## src/rtl/regfile_arb_pkg.sv

```systemverilog
// Shared types and constants for the register-file write-back arbiter.
package regfile_arb_pkg;

  localparam int XLEN_DEF   = 32;
  localparam int REG_ADDR_W = 5;
  localparam int NUM_REGS   = 32;
  localparam int MAX_REQ    = 4;
  localparam int GIDX_W     = $clog2(MAX_REQ);

  typedef logic [REG_ADDR_W-1:0] reg_idx_t;
  typedef logic [GIDX_W-1:0]     gidx_t;

  // One-hot mask selecting a single architectural register in the busy vector.
  function automatic logic [NUM_REGS-1:0] idx_onehot(input reg_idx_t idx);
    return NUM_REGS'(1) << idx;
  endfunction

endpackage

```

## src/rtl/rr_arbiter.sv

```systemverilog
// Combinational round-robin arbiter: searches from last_grant+1 upward,
// wrapping modulo NUM_REQ, and grants the first valid requester.
module rr_arbiter
  import regfile_arb_pkg::*;
#(
  parameter int NUM_REQ = 2
) (
  input  logic [NUM_REQ-1:0] req_i,
  input  gidx_t              last_grant_i,
  output logic [NUM_REQ-1:0] gnt_o,
  output gidx_t              gnt_idx_o,
  output logic               gnt_valid_o
);

  logic [MAX_REQ-1:0] req_ext;
  logic [GIDX_W:0]    pos;

  always_comb begin
    // NOTE: every signal gets a default before any conditional write, so no latch is inferred.
    req_ext              = '0;
    req_ext[NUM_REQ-1:0] = req_i;
    pos                  = '0;
    gnt_valid_o          = 1'b0;
    gnt_idx_o            = '0;
    for (int k = 1; k <= NUM_REQ; k++) begin
      pos = {1'b0, last_grant_i} + (GIDX_W+1)'(k);
      if (pos >= (GIDX_W+1)'(NUM_REQ)) pos = pos - (GIDX_W+1)'(NUM_REQ);
      if (!gnt_valid_o && req_ext[pos[GIDX_W-1:0]]) begin
        gnt_valid_o = 1'b1;
        gnt_idx_o   = pos[GIDX_W-1:0];
      end
    end
    gnt_o = '0;
    for (int i = 0; i < NUM_REQ; i++) begin
      gnt_o[i] = gnt_valid_o && (gnt_idx_o == gidx_t'(i));
    end
  end

endmodule

```

## src/rtl/regfile_wb_arbiter.sv

```systemverilog
// Write-back arbiter and busy scoreboard for the register file's single write port.
// Optional REGFILE_WB_BYPASS_EN adds forwarding of the in-flight write to rs1/rs2.
module regfile_wb_arbiter
  import regfile_arb_pkg::*;
#(
  parameter int NUM_REQ = 2,
  parameter int XLEN    = XLEN_DEF
) (
  input  logic                          clk,
  input  logic                          rst,
  input  logic [NUM_REQ-1:0]            req_valid,
  input  logic [NUM_REQ*REG_ADDR_W-1:0] req_rd,
  input  logic [NUM_REQ*XLEN-1:0]       req_data,
  output logic [NUM_REQ-1:0]            req_ready,
  input  logic                          alloc_valid,
  input  reg_idx_t                      alloc_rd,
  output logic                          alloc_ok,
  input  reg_idx_t                      rs1,
  input  reg_idx_t                      rs2,
  output logic                          rs1_busy,
  output logic                          rs2_busy,
  output logic                          rf_reg_write,
  output reg_idx_t                      rf_rd,
  output logic [XLEN-1:0]               rf_write_data,
  output logic [NUM_REGS-1:0]           busy_vec
`ifdef REGFILE_WB_BYPASS_EN
  ,
  output logic                          rs1_fwd_valid,
  output logic [XLEN-1:0]               rs1_fwd_data,
  output logic                          rs2_fwd_valid,
  output logic [XLEN-1:0]               rs2_fwd_data
`endif
);

  gidx_t               last_grant_q, last_grant_d;
  logic                rf_reg_write_q, rf_reg_write_d;
  reg_idx_t            rf_rd_q, rf_rd_d;
  logic [XLEN-1:0]     rf_write_data_q, rf_write_data_d;
  logic [NUM_REGS-1:0] busy_q, busy_d;

  logic [NUM_REQ-1:0]  gnt;
  gidx_t               gnt_idx;
  logic                gnt_valid;
  logic                xfer;
  reg_idx_t            sel_rd;
  logic [XLEN-1:0]     sel_data;
  logic                rs1_sb, rs2_sb;

  rr_arbiter #(.NUM_REQ(NUM_REQ)) u_arb (
    .req_i        (req_valid),
    .last_grant_i (last_grant_q),
    .gnt_o        (gnt),
    .gnt_idx_o    (gnt_idx),
    .gnt_valid_o  (gnt_valid)
  );

  assign req_ready = rst ? '0 : gnt;
  assign xfer      = gnt_valid && !rst;

  always_comb begin
    sel_rd   = '0;
    sel_data = '0;
    for (int i = 0; i < NUM_REQ; i++) begin
      if (gnt_idx == gidx_t'(i)) begin
        sel_rd   = req_rd[i*REG_ADDR_W +: REG_ADDR_W];
        sel_data = req_data[i*XLEN +: XLEN];
      end
    end
  end

  // A register being written back this cycle frees up at the edge, so a new
  // reservation for it can be taken at the same edge.
  assign alloc_ok = !rst && alloc_valid &&
                    (alloc_rd == '0 || !busy_q[alloc_rd] ||
                     (rf_reg_write_q && rf_rd_q == alloc_rd));

  always_comb begin
    last_grant_d    = xfer ? gnt_idx : last_grant_q;
    rf_reg_write_d  = xfer && (sel_rd != '0);
    rf_rd_d         = xfer ? sel_rd : rf_rd_q;
    rf_write_data_d = xfer ? sel_data : rf_write_data_q;
    busy_d          = busy_q;
    if (rf_reg_write_q) busy_d = busy_d & ~idx_onehot(rf_rd_q);
    if (alloc_ok && alloc_rd != '0) busy_d = busy_d | idx_onehot(alloc_rd);
    busy_d[0]       = 1'b0;
  end

  always_ff @(posedge clk) begin
    if (rst) begin
      // NOTE: busy is a plain flop vector rather than a RAM, so it takes a reset like any register.
      last_grant_q    <= gidx_t'(NUM_REQ-1);
      rf_reg_write_q  <= 1'b0;
      rf_rd_q         <= '0;
      rf_write_data_q <= '0;
      busy_q          <= '0;
    end else begin
      // NOTE: non-blocking assignments so every register samples pre-edge values.
      last_grant_q    <= last_grant_d;
      rf_reg_write_q  <= rf_reg_write_d;
      rf_rd_q         <= rf_rd_d;
      rf_write_data_q <= rf_write_data_d;
      busy_q          <= busy_d;
    end
  end

  assign rf_reg_write  = rf_reg_write_q;
  assign rf_rd         = rf_rd_q;
  assign rf_write_data = rf_write_data_q;
  assign busy_vec      = busy_q;

  assign rs1_sb = (rs1 != '0) && busy_q[rs1];
  assign rs2_sb = (rs2 != '0) && busy_q[rs2];

`ifdef REGFILE_WB_BYPASS_EN
  assign rs1_fwd_valid = rf_reg_write_q && (rf_rd_q == rs1) && (rs1 != '0);
  assign rs2_fwd_valid = rf_reg_write_q && (rf_rd_q == rs2) && (rs2 != '0);
  assign rs1_fwd_data  = rf_write_data_q;
  assign rs2_fwd_data  = rf_write_data_q;
  // A forwarded operand is not a hazard, so the consumer can issue one cycle early.
  assign rs1_busy      = rs1_sb && !rs1_fwd_valid;
  assign rs2_busy      = rs2_sb && !rs2_fwd_valid;
`else
  assign rs1_busy      = rs1_sb;
  assign rs2_busy      = rs2_sb;
`endif

endmodule

```

## config.mk

```make
export PLATFORM = asap7
export DESIGN_NAME = regfile_wb_arbiter
export DESIGN_NICKNAME = d
export VERILOG_FILES = /design/src/rtl/regfile_arb_pkg.sv /design/src/rtl/rr_arbiter.sv /design/src/rtl/regfile_wb_arbiter.sv
export SDC_FILE = /design/constraint.sdc
export NUM_CORES = 1
export LEC_CHECK = 0
export BUFFER_PORTS_ARGS = -buffer_cell BUFx2_ASAP7_75t_R
export CORE_AREA = 1 1 14.7 14.9
export CORNER = BC
export DETAILED_ROUTE_END_ITERATION = 12
export DIE_AREA = 0 0 15.7 15.9
export PLACE_DENSITY_LB_ADDON = 0.12
export SYNTH_ARGS = -nofsm -noshare
export SYNTH_HDL_FRONTEND = slang
export SYNTH_HIERARCHICAL = 1
export SYNTH_MINIMUM_KEEP_SIZE = 0
export SYNTH_SLANG_ARGS = --single-unit
```

## constraint.sdc

```tcl
# times in ps, capacitances in fF
create_clock -name clk -period 240 [get_ports clk]
set_input_delay 12 -clock clk [delete_from_list [all_inputs] [get_ports clk]]
set_output_delay 12 -clock clk [all_outputs]
set_load 1 [all_outputs]
```

==> results.md, run 1 <==
* GR Layer Usage M3 at 20.5%
* Max Cap Viol at 0
* Tcrit/Tclk final at 99.6%
* M3 wire length at 982 um
* Min-Delay Path Class: primary input to flop
* WP data required at 228 ps
* DIE HEIGHT at 15.9 um
* Max clock buf depth at 2
* Grt M4 use at 4.42%
* Synth area leaders: DFFHQNx1 28%, OAI22x1 8.6%, NAND2x1 7.0%
* Hold slack final at 1.99 ps
* DRT antenna net count at 0
* First-pass GRT wire length at 3250 um
* Post-Synthesis Cell Area at 73.2 um^2
* Fill cells at 1056
* Drt pass-1 iters at 4
* Most common library cells after synthesis: 93 x INVx1, 71 x DFFHQNx1, 59 x NAND2x1
* M4 wire len at 230 um
* Post-DP HPWL at 1540 um
* Placed cells at 872
* Clock Latency Late Sink at 47 ps
* Ys flop type: DFFHQNx1
* Arrival @ worst endpoint at 227 ps
* IO Pins at 169
* Nets at 1021
* Largest net degree at the start of global routing at 50
* Yosys reg bits at 71
* CTS tree: done
* Least-Margin Pin Slew at 125 ps
* Syn Nets at 725
* Fmax at 4180 MHz
* FFs w/ async S/R, synth at 0%
* Sequential fraction of the synthesis area at 28.3%
* Final cell count without fillers at 1034
* Die area at 250 um^2
* Worst Setup Start Kind: flop
* Critical path capture point type: output pin
* M2 Usage GRT at 21.0%
* Number of DRC markers in iteration 0 at 149
* Crit path time final at 239 ps
* Most numerous cell in the Yosys netlist: INVx1
* Area Growth Syn to Fin at 35.2%
* RSZ-0062 raised after global routing: yes
* Crit Path Category: flop to output pin
* Initial Utilization at 38.9%
* Via count at 6920
* Synthesized instance count at 631
* Clk sinks at 71
* Total CTS buffers at 9
* Fin. max-slew vios at 0
* Reg clk slew, reported paths at 20 ps
* Leak Pwr at 63.0 nW
* Final Setup Violations at 0
* Layout Skew at 3.29 ps
* Syn Area/Cell at 0.116 um^2
* Number of H-tree levels at 3
* Pre-CTS setup slack at 12.6 ps
* CORE AREA at 188 um^2
* Vias in the first global route at 6817
* Die width at 15.7 um
* Worst vdd ir at 4.52 mV
* Post-synth cell types at 32
* Ant diodes at 0
* Max_slew headroom at 60.9%
* Routed length on M2 at 747 um
* Most Crowded Layer GR: M2
* Root buffer cell: BUFx4
* Final Worst Setup Slack at 0.915 ps
* Overflow after GRT at 0
* # DRC at 0
* Final wirelength at 2050 um
* Leading area contributor after synthesis: DFFHQNx1
* Gr usage total at 10.1%
* CP max FO at 2
* Average wire per standard cell at 1.98 um
* Synth Warn # at 33
* Final GP Congestion at 0.558
* Top cell type's share of synthesized area at 28.3%
* Final hold viol count at 0
* PwrDens at 12700 mW/mm^2
* Setup TNS at 0 ps
* IO Port Bufs at 167
* Fraction of layout cells with a size suffix above 1 at 51.3%
* Via density at 6.69
* Status: complete, no violations
* Core Rows at 51
-- placed cells by master, fill, tap and decap left out, types with 10 or more instances in the layout --
| master | n |
|---|---|
| OA211x2 | 43 |
| AOI21x1 | 33 |
| OAI21x1 | 12 |
| AOI211x1 | 14 |
| OAI22x1 | 43 |
| BUFx3 | 31 |
| AND3x1 | 37 |
| AO21x2 | 10 |
| NAND2x1 | 59 |
| AND2x2 | 50 |
| BUFx2 | 304 |
| AO21x1 | 28 |
| DFFHQNx1 | 70 |
| INVx1 | 93 |
| OR3x1 | 33 |
-- flip-flops by register name (all words and copies together) (netlist names) --
name	count
rf_write_data	32
busy_vec	31
rf_rd	5
rf_reg_write	1
last_grant_q	2
-- timing repair --
item                                    CTS  global route
setup buffers                             5             2
hold endpoints to repair                 38             0
gates resized for setup                   1             3
pin swaps                                 3            11
endpoints found under the setup margin    3             3
hold buffers                            139             0
-- cells by family (layout without fill, tap and decap cells) --
logic type	Yosys count	count (layout)	synth area share (%)
simple gates	216	216	26.4
compound gates	195	195	33.3
buf+inv	145	446	11.5
flops	71	71	28.3
other cells	2	2	0.119
xor+xnor	2	2	0.438
-- per-layer routing --
layer	part of all wire [%]	vias to the layer above
M1	-	2775
M2	36	3620
M3	48	433
M4	11	92
M5	4.3	0
M6	0	0
M7	0	-
-- area by class of cell --
cell class	instances	area, um^2	share of cell area [%]
tie cells	2	0.0875	0.0883
multi-input cells	413	44.0	44.4
inverters	94	4.13	4.17
well taps	102	2.97	3.00
clock buffers	13	1.78	1.80
repair buffers	336	25.1	25.3
clock inverters	3	0.248	0.250
flip-flops and latches	71	20.7	20.9
-- where the power goes --
group	switching [mW]	total, mW	internal [mW]
sequential	0.0157	0.490	0.474
combinational	0.198	0.398	0.199
clock	0.174	0.370	0.195
total	0.388	1.26	0.869
-- critical path, stage by stage (launching register included) --
cell and delay [ps]:
DFFHQNx1 41, BUFx3 16, NAND2x1 6, OA211x2 25, OA33x2 30, NAND2x1 10
AND3x1 20, OA21x2 17, BUFx3 13
-- through the flow --
| stage | power (mW) | area (um^2) | util (%) |
|---|---|---|---|
| after global placement | 0.833 | 86.2 | 45.8 |
| after global routing | 1.29 | 99.0 | 52.6 |
| final | 1.26 | 99.0 | 52.6 |
| after CTS | 1.26 | 98.8 | 52.5 |
| after detailed placement | 0.835 | 86.2 | 45.8 |
| after floorplan | 0.756 | 73.2 | - |
-- path summary, 6_finish.rpt --
check             depth (start not counted)       startpoint                end  slack (ps)
hold / removal                            5        req_rd[4]       rf_reg_write           2
hold reg to reg                           2      busy_vec[4]        busy_vec[4]          45
setup reg to reg                          9  last_grant_q[1]  rf_write_data[10]           7
setup / recovery                          8     busy_vec[11]           alloc_ok         0.9
Note: power is estimated with default switching activity, not from simulation.
==> run 2, diff against run 1 <==
- BUFFER_PORTS_ARGS: -buffer_cell BUFx2_ASAP7_75t_R -> not set
- DONT_BUFFER_PORTS: not set -> 1
==> run 2 against run 1 <==
  * Power down 0.28%
  * Largest power group unchanged
  * Critical path type is now flop to flop
  * Flip-flop and latch count did not move
  * Design area is 9.1% lower
  * Sequential power about the same
  * Wire length grew 4.0%
  * Cell count down 12%
  * Via count shrank 5.2%
  * Critical path depth is 2 higher
  * Clock power is 11% higher
==> results.md, run 2 (same netlist as run 1, synthesis figures left out) <==
* Die width at 15.7 um (unchanged)
* Final GP Congestion at 0.570 (was 0.558)
* Max Cap Viol at 0 (unchanged)
* IO Pins at 169 (unchanged)
* Placed cells at 696 (was 872)
* Ant diodes at 0 (unchanged)
* Die area at 250 um^2 (unchanged)
* Root buffer cell: BUFx4 (unchanged)
* Core Rows at 51 (unchanged)
* Critical path capture point type: flop (was output pin)
* Comb pwr share at 28.2% (was 31.6%)
* DIE HEIGHT at 15.9 um (unchanged)
* Area Growth Syn to Fin at 23.0% (was 35.2%)
* Most frequent cells in the layout: 197 x BUFx2, 93 x INVx1, 71 x DFFHQNx1, 59 x NAND2x1, 50 x AND2x2 (was 304 x BUFx2, 93 x INVx1, 70 x DFFHQNx1, 59 x NAND2x1, 50 x AND2x2)
* Setup crit end: rf_write_data[13] (was alloc_ok)
* Sequential fraction of design power at 39.1% (was 39.0%)
* Final Setup Violations at 0 (unchanged)
* Average wire per standard cell at 2.35 um (was 1.98 um)
* R2R setup slack at 3 ps (was 7 ps)
* Largest net degree at the start of global routing at 49 (was 50)
* Nets at 897 (was 1021)
* Final cell count without fillers at 909 (was 1034)
* Commonest non-fill, non-tap cell in the layout: BUFx2 (unchanged)
* Slowest cell on crit path: DFFHQNx1 (unchanged)
* Layout Skew at 3.65 ps (was 3.29 ps)
* Worst vdd ir at 3.60 mV (was 4.52 mV)
* CTS tree: done (unchanged)
* RSZ-0062 raised after global routing: no (was yes)
* RR Startpoint: last_grant_q[1] (unchanged)
* Worst Setup Start Kind: flop (unchanged)
* Leak Pwr at 56.1 nW (was 63.0 nW)
* Clock Latency Late Sink at 49 ps (was 47 ps)
* Crit path time final at 237 ps (was 239 ps)
* Tcrit/Tclk final at 98.8% (was 99.6%)
* Final hold viol count at 0 (unchanged)
* Reg-to-Reg End: rf_write_data[13] (was rf_write_data[10])
* Register area at 20.7 um^2 (about the same)
* Initial Utilization at 38.9% (unchanged)
* PwrDens at 13900 mW/mm^2 (was 12700 mW/mm^2)
* Number of DRC markers in iteration 0 at 167 (was 149)
* Setup TNS at 0 ps (unchanged)
* Via density at 7.21 (was 6.69)
* Slowest cell delay on critical path at 41 ps (about the same)
* Max reg flops at 32 (unchanged)
* DRT antenna net count at 0 (unchanged)
* Fraction of layout cells with a size suffix above 1 at 43.6% (was 51.3%)
* Fin. max-slew vios at 0 (unchanged)
* Buf/Inv on CP at 6 (was 2)
* Least-Margin Pin Slew at 170 ps (was 125 ps)
* Cell Int Power at 0.885 mW (was 0.869 mW)
* Number of H-tree levels at 3 (unchanged)
* Area occupied by multi-input gates at 44.0 um^2 (unchanged)
* Crit path from: last_grant_q[1] (was busy_vec[11])
* Fmax at 4220 MHz (was 4180 MHz)
* Drt pass-1 iters at 3 (was 4)
* Clk sinks at 71 (unchanged)
* Arrival @ worst endpoint at 277 ps (was 227 ps)
* Status: complete, no violations (unchanged)
* Total CTS buffers at 9 (unchanged)
* IO Port Bufs at 0 (was 167)
* Fill cells at 981 (was 1056)
* Via count at 6558 (was 6920)
* Overflow after GRT at 0 (unchanged)
* Post-DP HPWL at 1460 um (was 1540 um)
* Crit Path Category: flop to flop (was flop to output pin)
* Sw Pwr at 0.369 mW (was 0.388 mW)
* Reg2Reg Depth at 10 (was 9)
* Final Worst Setup Slack at 2.84 ps (was 0.915 ps)
* Max_slew headroom at 46.9% (was 60.9%)
* First-pass GRT wire length at 3110 um (was 3250 um)
* Switching fraction of total power at 29.5% (was 30.9%)
* CORE AREA at 188 um^2 (unchanged)
* Clk pwr share at 32.7% (was 29.4%)
* Gr usage total at 9.93% (was 10.1%)
* WP data required at 280 ps (was 228 ps)
* Max clock buf depth at 2 (unchanged)
* Critical path's top delay family: buffers and inverters (was compound AO/OA/AOI/OAI gates)
* Vias in the first global route at 6071 (was 6817)
* Reg clk slew, reported paths at 18 ps (was 20 ps)
* Crit-path cells: INVx1, INVx2, AO21x1, BUFx2, OA21x2, INVx1, OR3x1, BUFx10, OAI22x1, BUFx2 (was BUFx3, NAND2x1, OA211x2, OA33x2, NAND2x1, AND3x1, OA21x2, BUFx3)
* WP depth at 10 (was 8)
* Pre-CTS setup slack at 31.4 ps (was 12.6 ps)
* Min-Delay Path Class: primary input to flop (unchanged)
* # DRC at 0 (unchanged)
* CP max FO at 32 (was 2)
* Final wirelength at 2130 um (was 2050 um)
## run 2: stage by stage
step                instance area, um^2  util, %  hold WS, ps  power [mW]
finish                             90.1     47.9         1.89        1.25
global route                       90.1     47.9        0.124        1.28
CTS                                86.0     45.7        -4.18        1.22
detailed placement                 73.3     39.0         16.8       0.746
global placement                   73.3     39.0         16.6       0.745
floorplan                          73.2        -         16.3       0.756
## run 2: repair_timing
action                     in CTS  in global routing
hold buffers                  143                 54
gates resized for setup         0                  2
setup buffers                   0                  1
hold endpoints to repair       70                 30
setup endpoints to repair       0                  8
## run 2: metal layers
layer | share of wire (%) | track usage (%) | up-vias | wire, um
M1 | - | - | 2526 | -
M4 | 12 | 5.21 | 84 | 266
M2 | 36 | 20.4 | 3486 | 768
M3 | 47 | 19.7 | 462 | 1010
M6 | 0 | 0 | 0 | 0
M7 | 0 | 0 | - | 0
M5 | 3.9 | 3.15 | 0 | 84
## run 2: worst min path at each step
| stage | cells after the start | end | slack (ps) | start |
|---|---|---|---|---|
| floorplan | 2 | rf_write_data[0] | 16 | req_data[0] |
| finish | 5 | rf_rd[3] | 2 | req_rd[8] |
| CTS | 5 | rf_write_data[22] | -4 | req_data[54] |
| global placement | 2 | rf_write_data[28] | 17 | req_data[28] |
| global route | 5 | rf_write_data[10] | 0.1 | req_data[10] |
| detailed placement | 2 | rf_write_data[20] | 17 | req_data[20] |
## run 2: power groups by stage
stage | logic [mW] | registers (mW) | clock network, mW
6_report | 0.354 | 0.490 | 0.410
4_1_cts | 0.323 | 0.491 | 0.411
3_3_place_gp | 0.238 | 0.507 | 0
3_5_place_dp | 0.239 | 0.507 | 0
2_1_floorplan | 0.251 | 0.505 | 0
5_1_grt | 0.369 | 0.491 | 0.425
## run 2: cell type report
cell class	count	share of cell area, %
Sequential cell	71	23.0
Multi-Input combinational cell	413	48.9
Clock buffer	12	2.25
Tie cell	2	0.0971
Timing Repair Buffer	212	17.7
Clock inverter	3	0.243
Tap cell	102	3.30
Inverter	94	4.58
## run 2: worst reg2reg max path, stage delays in order (launching register included)
cell	delay [ps]
DFFHQNx1	41
INVx1	12
INVx2	8
AO21x1	14
BUFx2	13
OA21x2	21
INVx1	15
OR3x1	28
BUFx10	24
OAI22x1	36
BUFx2	17
==> run 3, diff against run 2 <==
- CELL_PAD_IN_SITES_DETAIL_PLACEMENT: not set -> 0
- CELL_PAD_IN_SITES_GLOBAL_PLACEMENT: not set -> 1
==> run 3 against run 2 <==
  * Flip-flop and latch count did not move
  * First-iteration DRC count is 16% lower
  * Critical path type unchanged
  * Sequential power about the same
  * Largest power group is now the clock network
==> results.md, run 3 (same netlist as run 1, synthesis figures left out) <==
* Status: complete, no violations (unchanged)
* CORE AREA at 188 um^2 (unchanged)
* Final GP Congestion at 0.559 (was 0.570)
* Via density at 7.06 (was 7.21)
* M3 wire length at 978 um (was 1010 um)
* Crit path time final at 233 ps (was 237 ps)
* Min-Delay Path Class: primary input to flop (unchanged)
* CP max FO at 23 (was 32)
* Post-DP HPWL at 1470 um (was 1460 um)
* Least-Margin Pin Slew at 164 ps (was 170 ps)
* Ant diodes at 0 (unchanged)
* Clk sinks at 71 (unchanged)
* Clk pwr share at 39.4% (was 32.7%)
* First-pass GRT wire length at 3030 um (was 3110 um)
* RR Startpoint: last_grant_q[1] (unchanged)
* Largest net degree at the start of global routing at 49 (unchanged)
* Die area at 250 um^2 (unchanged)
* Most frequent cells in the layout: 202 x BUFx2, 92 x INVx1, 71 x DFFHQNx1, 59 x NAND2x1, 50 x AND2x2 (was 197 x BUFx2, 93 x INVx1, 71 x DFFHQNx1, 59 x NAND2x1, 50 x AND2x2)
* Root buffer cell: BUFx4 (unchanged)
* Sw Pwr at 0.377 mW (was 0.369 mW)
* Routed length on M2 at 790 um (was 768 um)
* Final Setup Violations at 0 (unchanged)
* Area Growth Syn to Fin at 25.2% (was 23.0%)
* RSZ-0062 raised after global routing: no (unchanged)
* Fraction of layout cells with a size suffix above 1 at 44.3% (was 43.6%)
* Reg2Reg Depth at 11 (was 10)
* Hold slack final at 1.17 ps (was 1.89 ps)
* Reg-to-Reg End: rf_write_data[13] (unchanged)
* Cell Int Power at 1.03 mW (was 0.885 mW)
* Worst Hold Depth at 5 (unchanged)
* Worst vdd ir at 5.52 mV (was 3.60 mV)
* Clock Latency Late Sink at 48 ps (was 49 ps)
* M4 wire len at 224 um (was 266 um)
* Arrival @ worst endpoint at 274 ps (was 277 ps)
* Gr usage total at 9.71% (was 9.93%)
* Pwr Total at 1.40 mW (was 1.25 mW)
* Core Rows at 51 (unchanged)
* Final hold viol count at 0 (unchanged)
* Reg clk slew, reported paths at 19 ps (was 18 ps)
* CTS tree: done (unchanged)
* Critical path capture point type: flop (unchanged)
* Pre-CTS setup slack at 30.3 ps (was 31.4 ps)
* R2R setup slack at 7 ps (was 3 ps)
* DIE HEIGHT at 15.9 um (unchanged)
* Post-Layout Inst Area at 91.7 um^2 (was 90.1 um^2)
* PwrDens at 15300 mW/mm^2 (was 13900 mW/mm^2)
* Comb pwr share at 25.6% (was 28.2%)
* Crit Path Category: flop to flop (unchanged)
* IO Pins at 169 (unchanged)
* Max clock buf depth at 2 (unchanged)
* Number of H-tree levels at 3 (unchanged)
* Leak Pwr at 57.9 nW (was 56.1 nW)
* Max reg flops at 32 (unchanged)
* Setup TNS at 0 ps (unchanged)
* # Post-CTS Setup Buffers at 0 (unchanged)
* IO Port Bufs at 0 (unchanged)
* Hold_sp: req_data[31] (was req_rd[8])
* Placed cells at 699 (was 696)
* Vias in the first global route at 5976 (was 6071)
* Final cell count without fillers at 917 (was 909)
* Overflow after GRT at 0 (unchanged)
* Nets at 904 (was 897)
* Number of DRC markers in iteration 0 at 140 (was 167)
* # DRC at 0 (unchanged)
* Worst Setup Start Kind: flop (unchanged)
* Drt pass-1 iters at 4 (was 3)
* Switching fraction of total power at 26.9% (was 29.5%)
* Sequential fraction of design power at 35.0% (was 39.1%)
* Layout Skew at 3.17 ps (was 3.65 ps)
* Commonest non-fill, non-tap cell in the layout: BUFx2 (unchanged)
* Max_slew headroom at 48.8% (was 46.9%)
* Fmax at 4300 MHz (was 4220 MHz)
* Average wire per standard cell at 2.26 um (was 2.35 um)
* Total CTS buffers at 9 (unchanged)
* DRT antenna net count at 0 (unchanged)
* Final Worst Setup Slack at 7.29 ps (was 2.84 ps)
* Final wirelength at 2080 um (was 2130 um)
* Max Cap Viol at 0 (unchanged)
* Final core occ at 48.7% (was 47.9%)
* Initial Utilization at 38.9% (unchanged)
* WP data required at 281 ps (was 280 ps)
* Fin. max-slew vios at 0 (unchanged)
* Die width at 15.7 um (unchanged)
* Placed Area at 73.6 um^2 (was 73.3 um^2)
* Tcrit/Tclk final at 97.0% (was 98.8%)
* Via count at 6471 (was 6558)
* Fill cells at 978 (was 981)
* Hold worst-path end: rf_write_data[31] (was rf_rd[3])
[run 3: cell count changes in the layout (fill, tap and decap cells not counted)]
cell / before / now
BUFx12: 1 / 2
BUFx2: 197 / 202
BUFx24: 2 / 4
BUFx3: 12 / 13
BUFx6f: 2 / 3
INVx1: 93 / 92
INVx2: 1 / 2
INVx3: 3 / 0
INVx6: 0 / 1
[run 3: how the worst max path moves through the flow]
stage	cells past startpoint	endpoint	from	slack (ps)
floorplan	8	busy_vec[13]	rf_rd[0]	32
global placement	6	busy_vec[1]	busy_vec[10]	32
detailed placement	6	busy_vec[1]	busy_vec[10]	30
CTS	10	rf_write_data[16]	last_grant_q[0]	3
global route	11	rf_write_data[13]	last_grant_q[1]	2
finish	11	rf_write_data[13]	last_grant_q[1]	7
[run 3: final cells by class]
class	count	area, um^2	share of cell area (%)
multi-input cells	413	44.0	48.0
flip-flops and latches	71	20.7	22.6
repair buffers	219	16.5	18.0
inverters	94	4.14	4.52
clock buffers	15	3.13	3.42
well taps	102	2.97	3.24
clock inverters	1	0.117	0.127
tie cells	2	0.0875	0.0954
[run 3: repair_timing]
item | CTS | global route
resized for setup | 0 | 6
hold buffers | 144 | 58
endpoints found under the setup margin | 0 | 5
endpoints found under the hold margin | 70 | 31
[run 3: critical path, stage by stage, from the launching register on]
cell and delay [ps]:
DFFHQNx1 42, INVx1 13, INVx2 8, AO21x1 13
BUFx2 12, OA21x2 21, INVx2 11, OR3x1 25
BUFx10 22, OAI22x1 16, BUFx2 16, BUFx2 12
[run 3: metal layers]
| metal | GRT usage [%] | part of all wire (%) |
|---|---|---|
| M7 | 0 | 0 |
| M6 | 0 | 0 |
| M5 | 3.12 | 4.0 |
| M4 | 4.52 | 11 |
| M3 | 19.0 | 47 |
| M2 | 20.7 | 38 |
[run 3: power by group through the flow]
stage                     Clock (mW)  Sequential (mW)  Combinational (mW)
after floorplan                    0            0.505               0.251
after global placement             0            0.507               0.240
after detailed placement           0            0.507               0.241
after CTS                      0.557            0.490               0.323
after global routing           0.568            0.491               0.375
final                          0.552            0.490               0.359
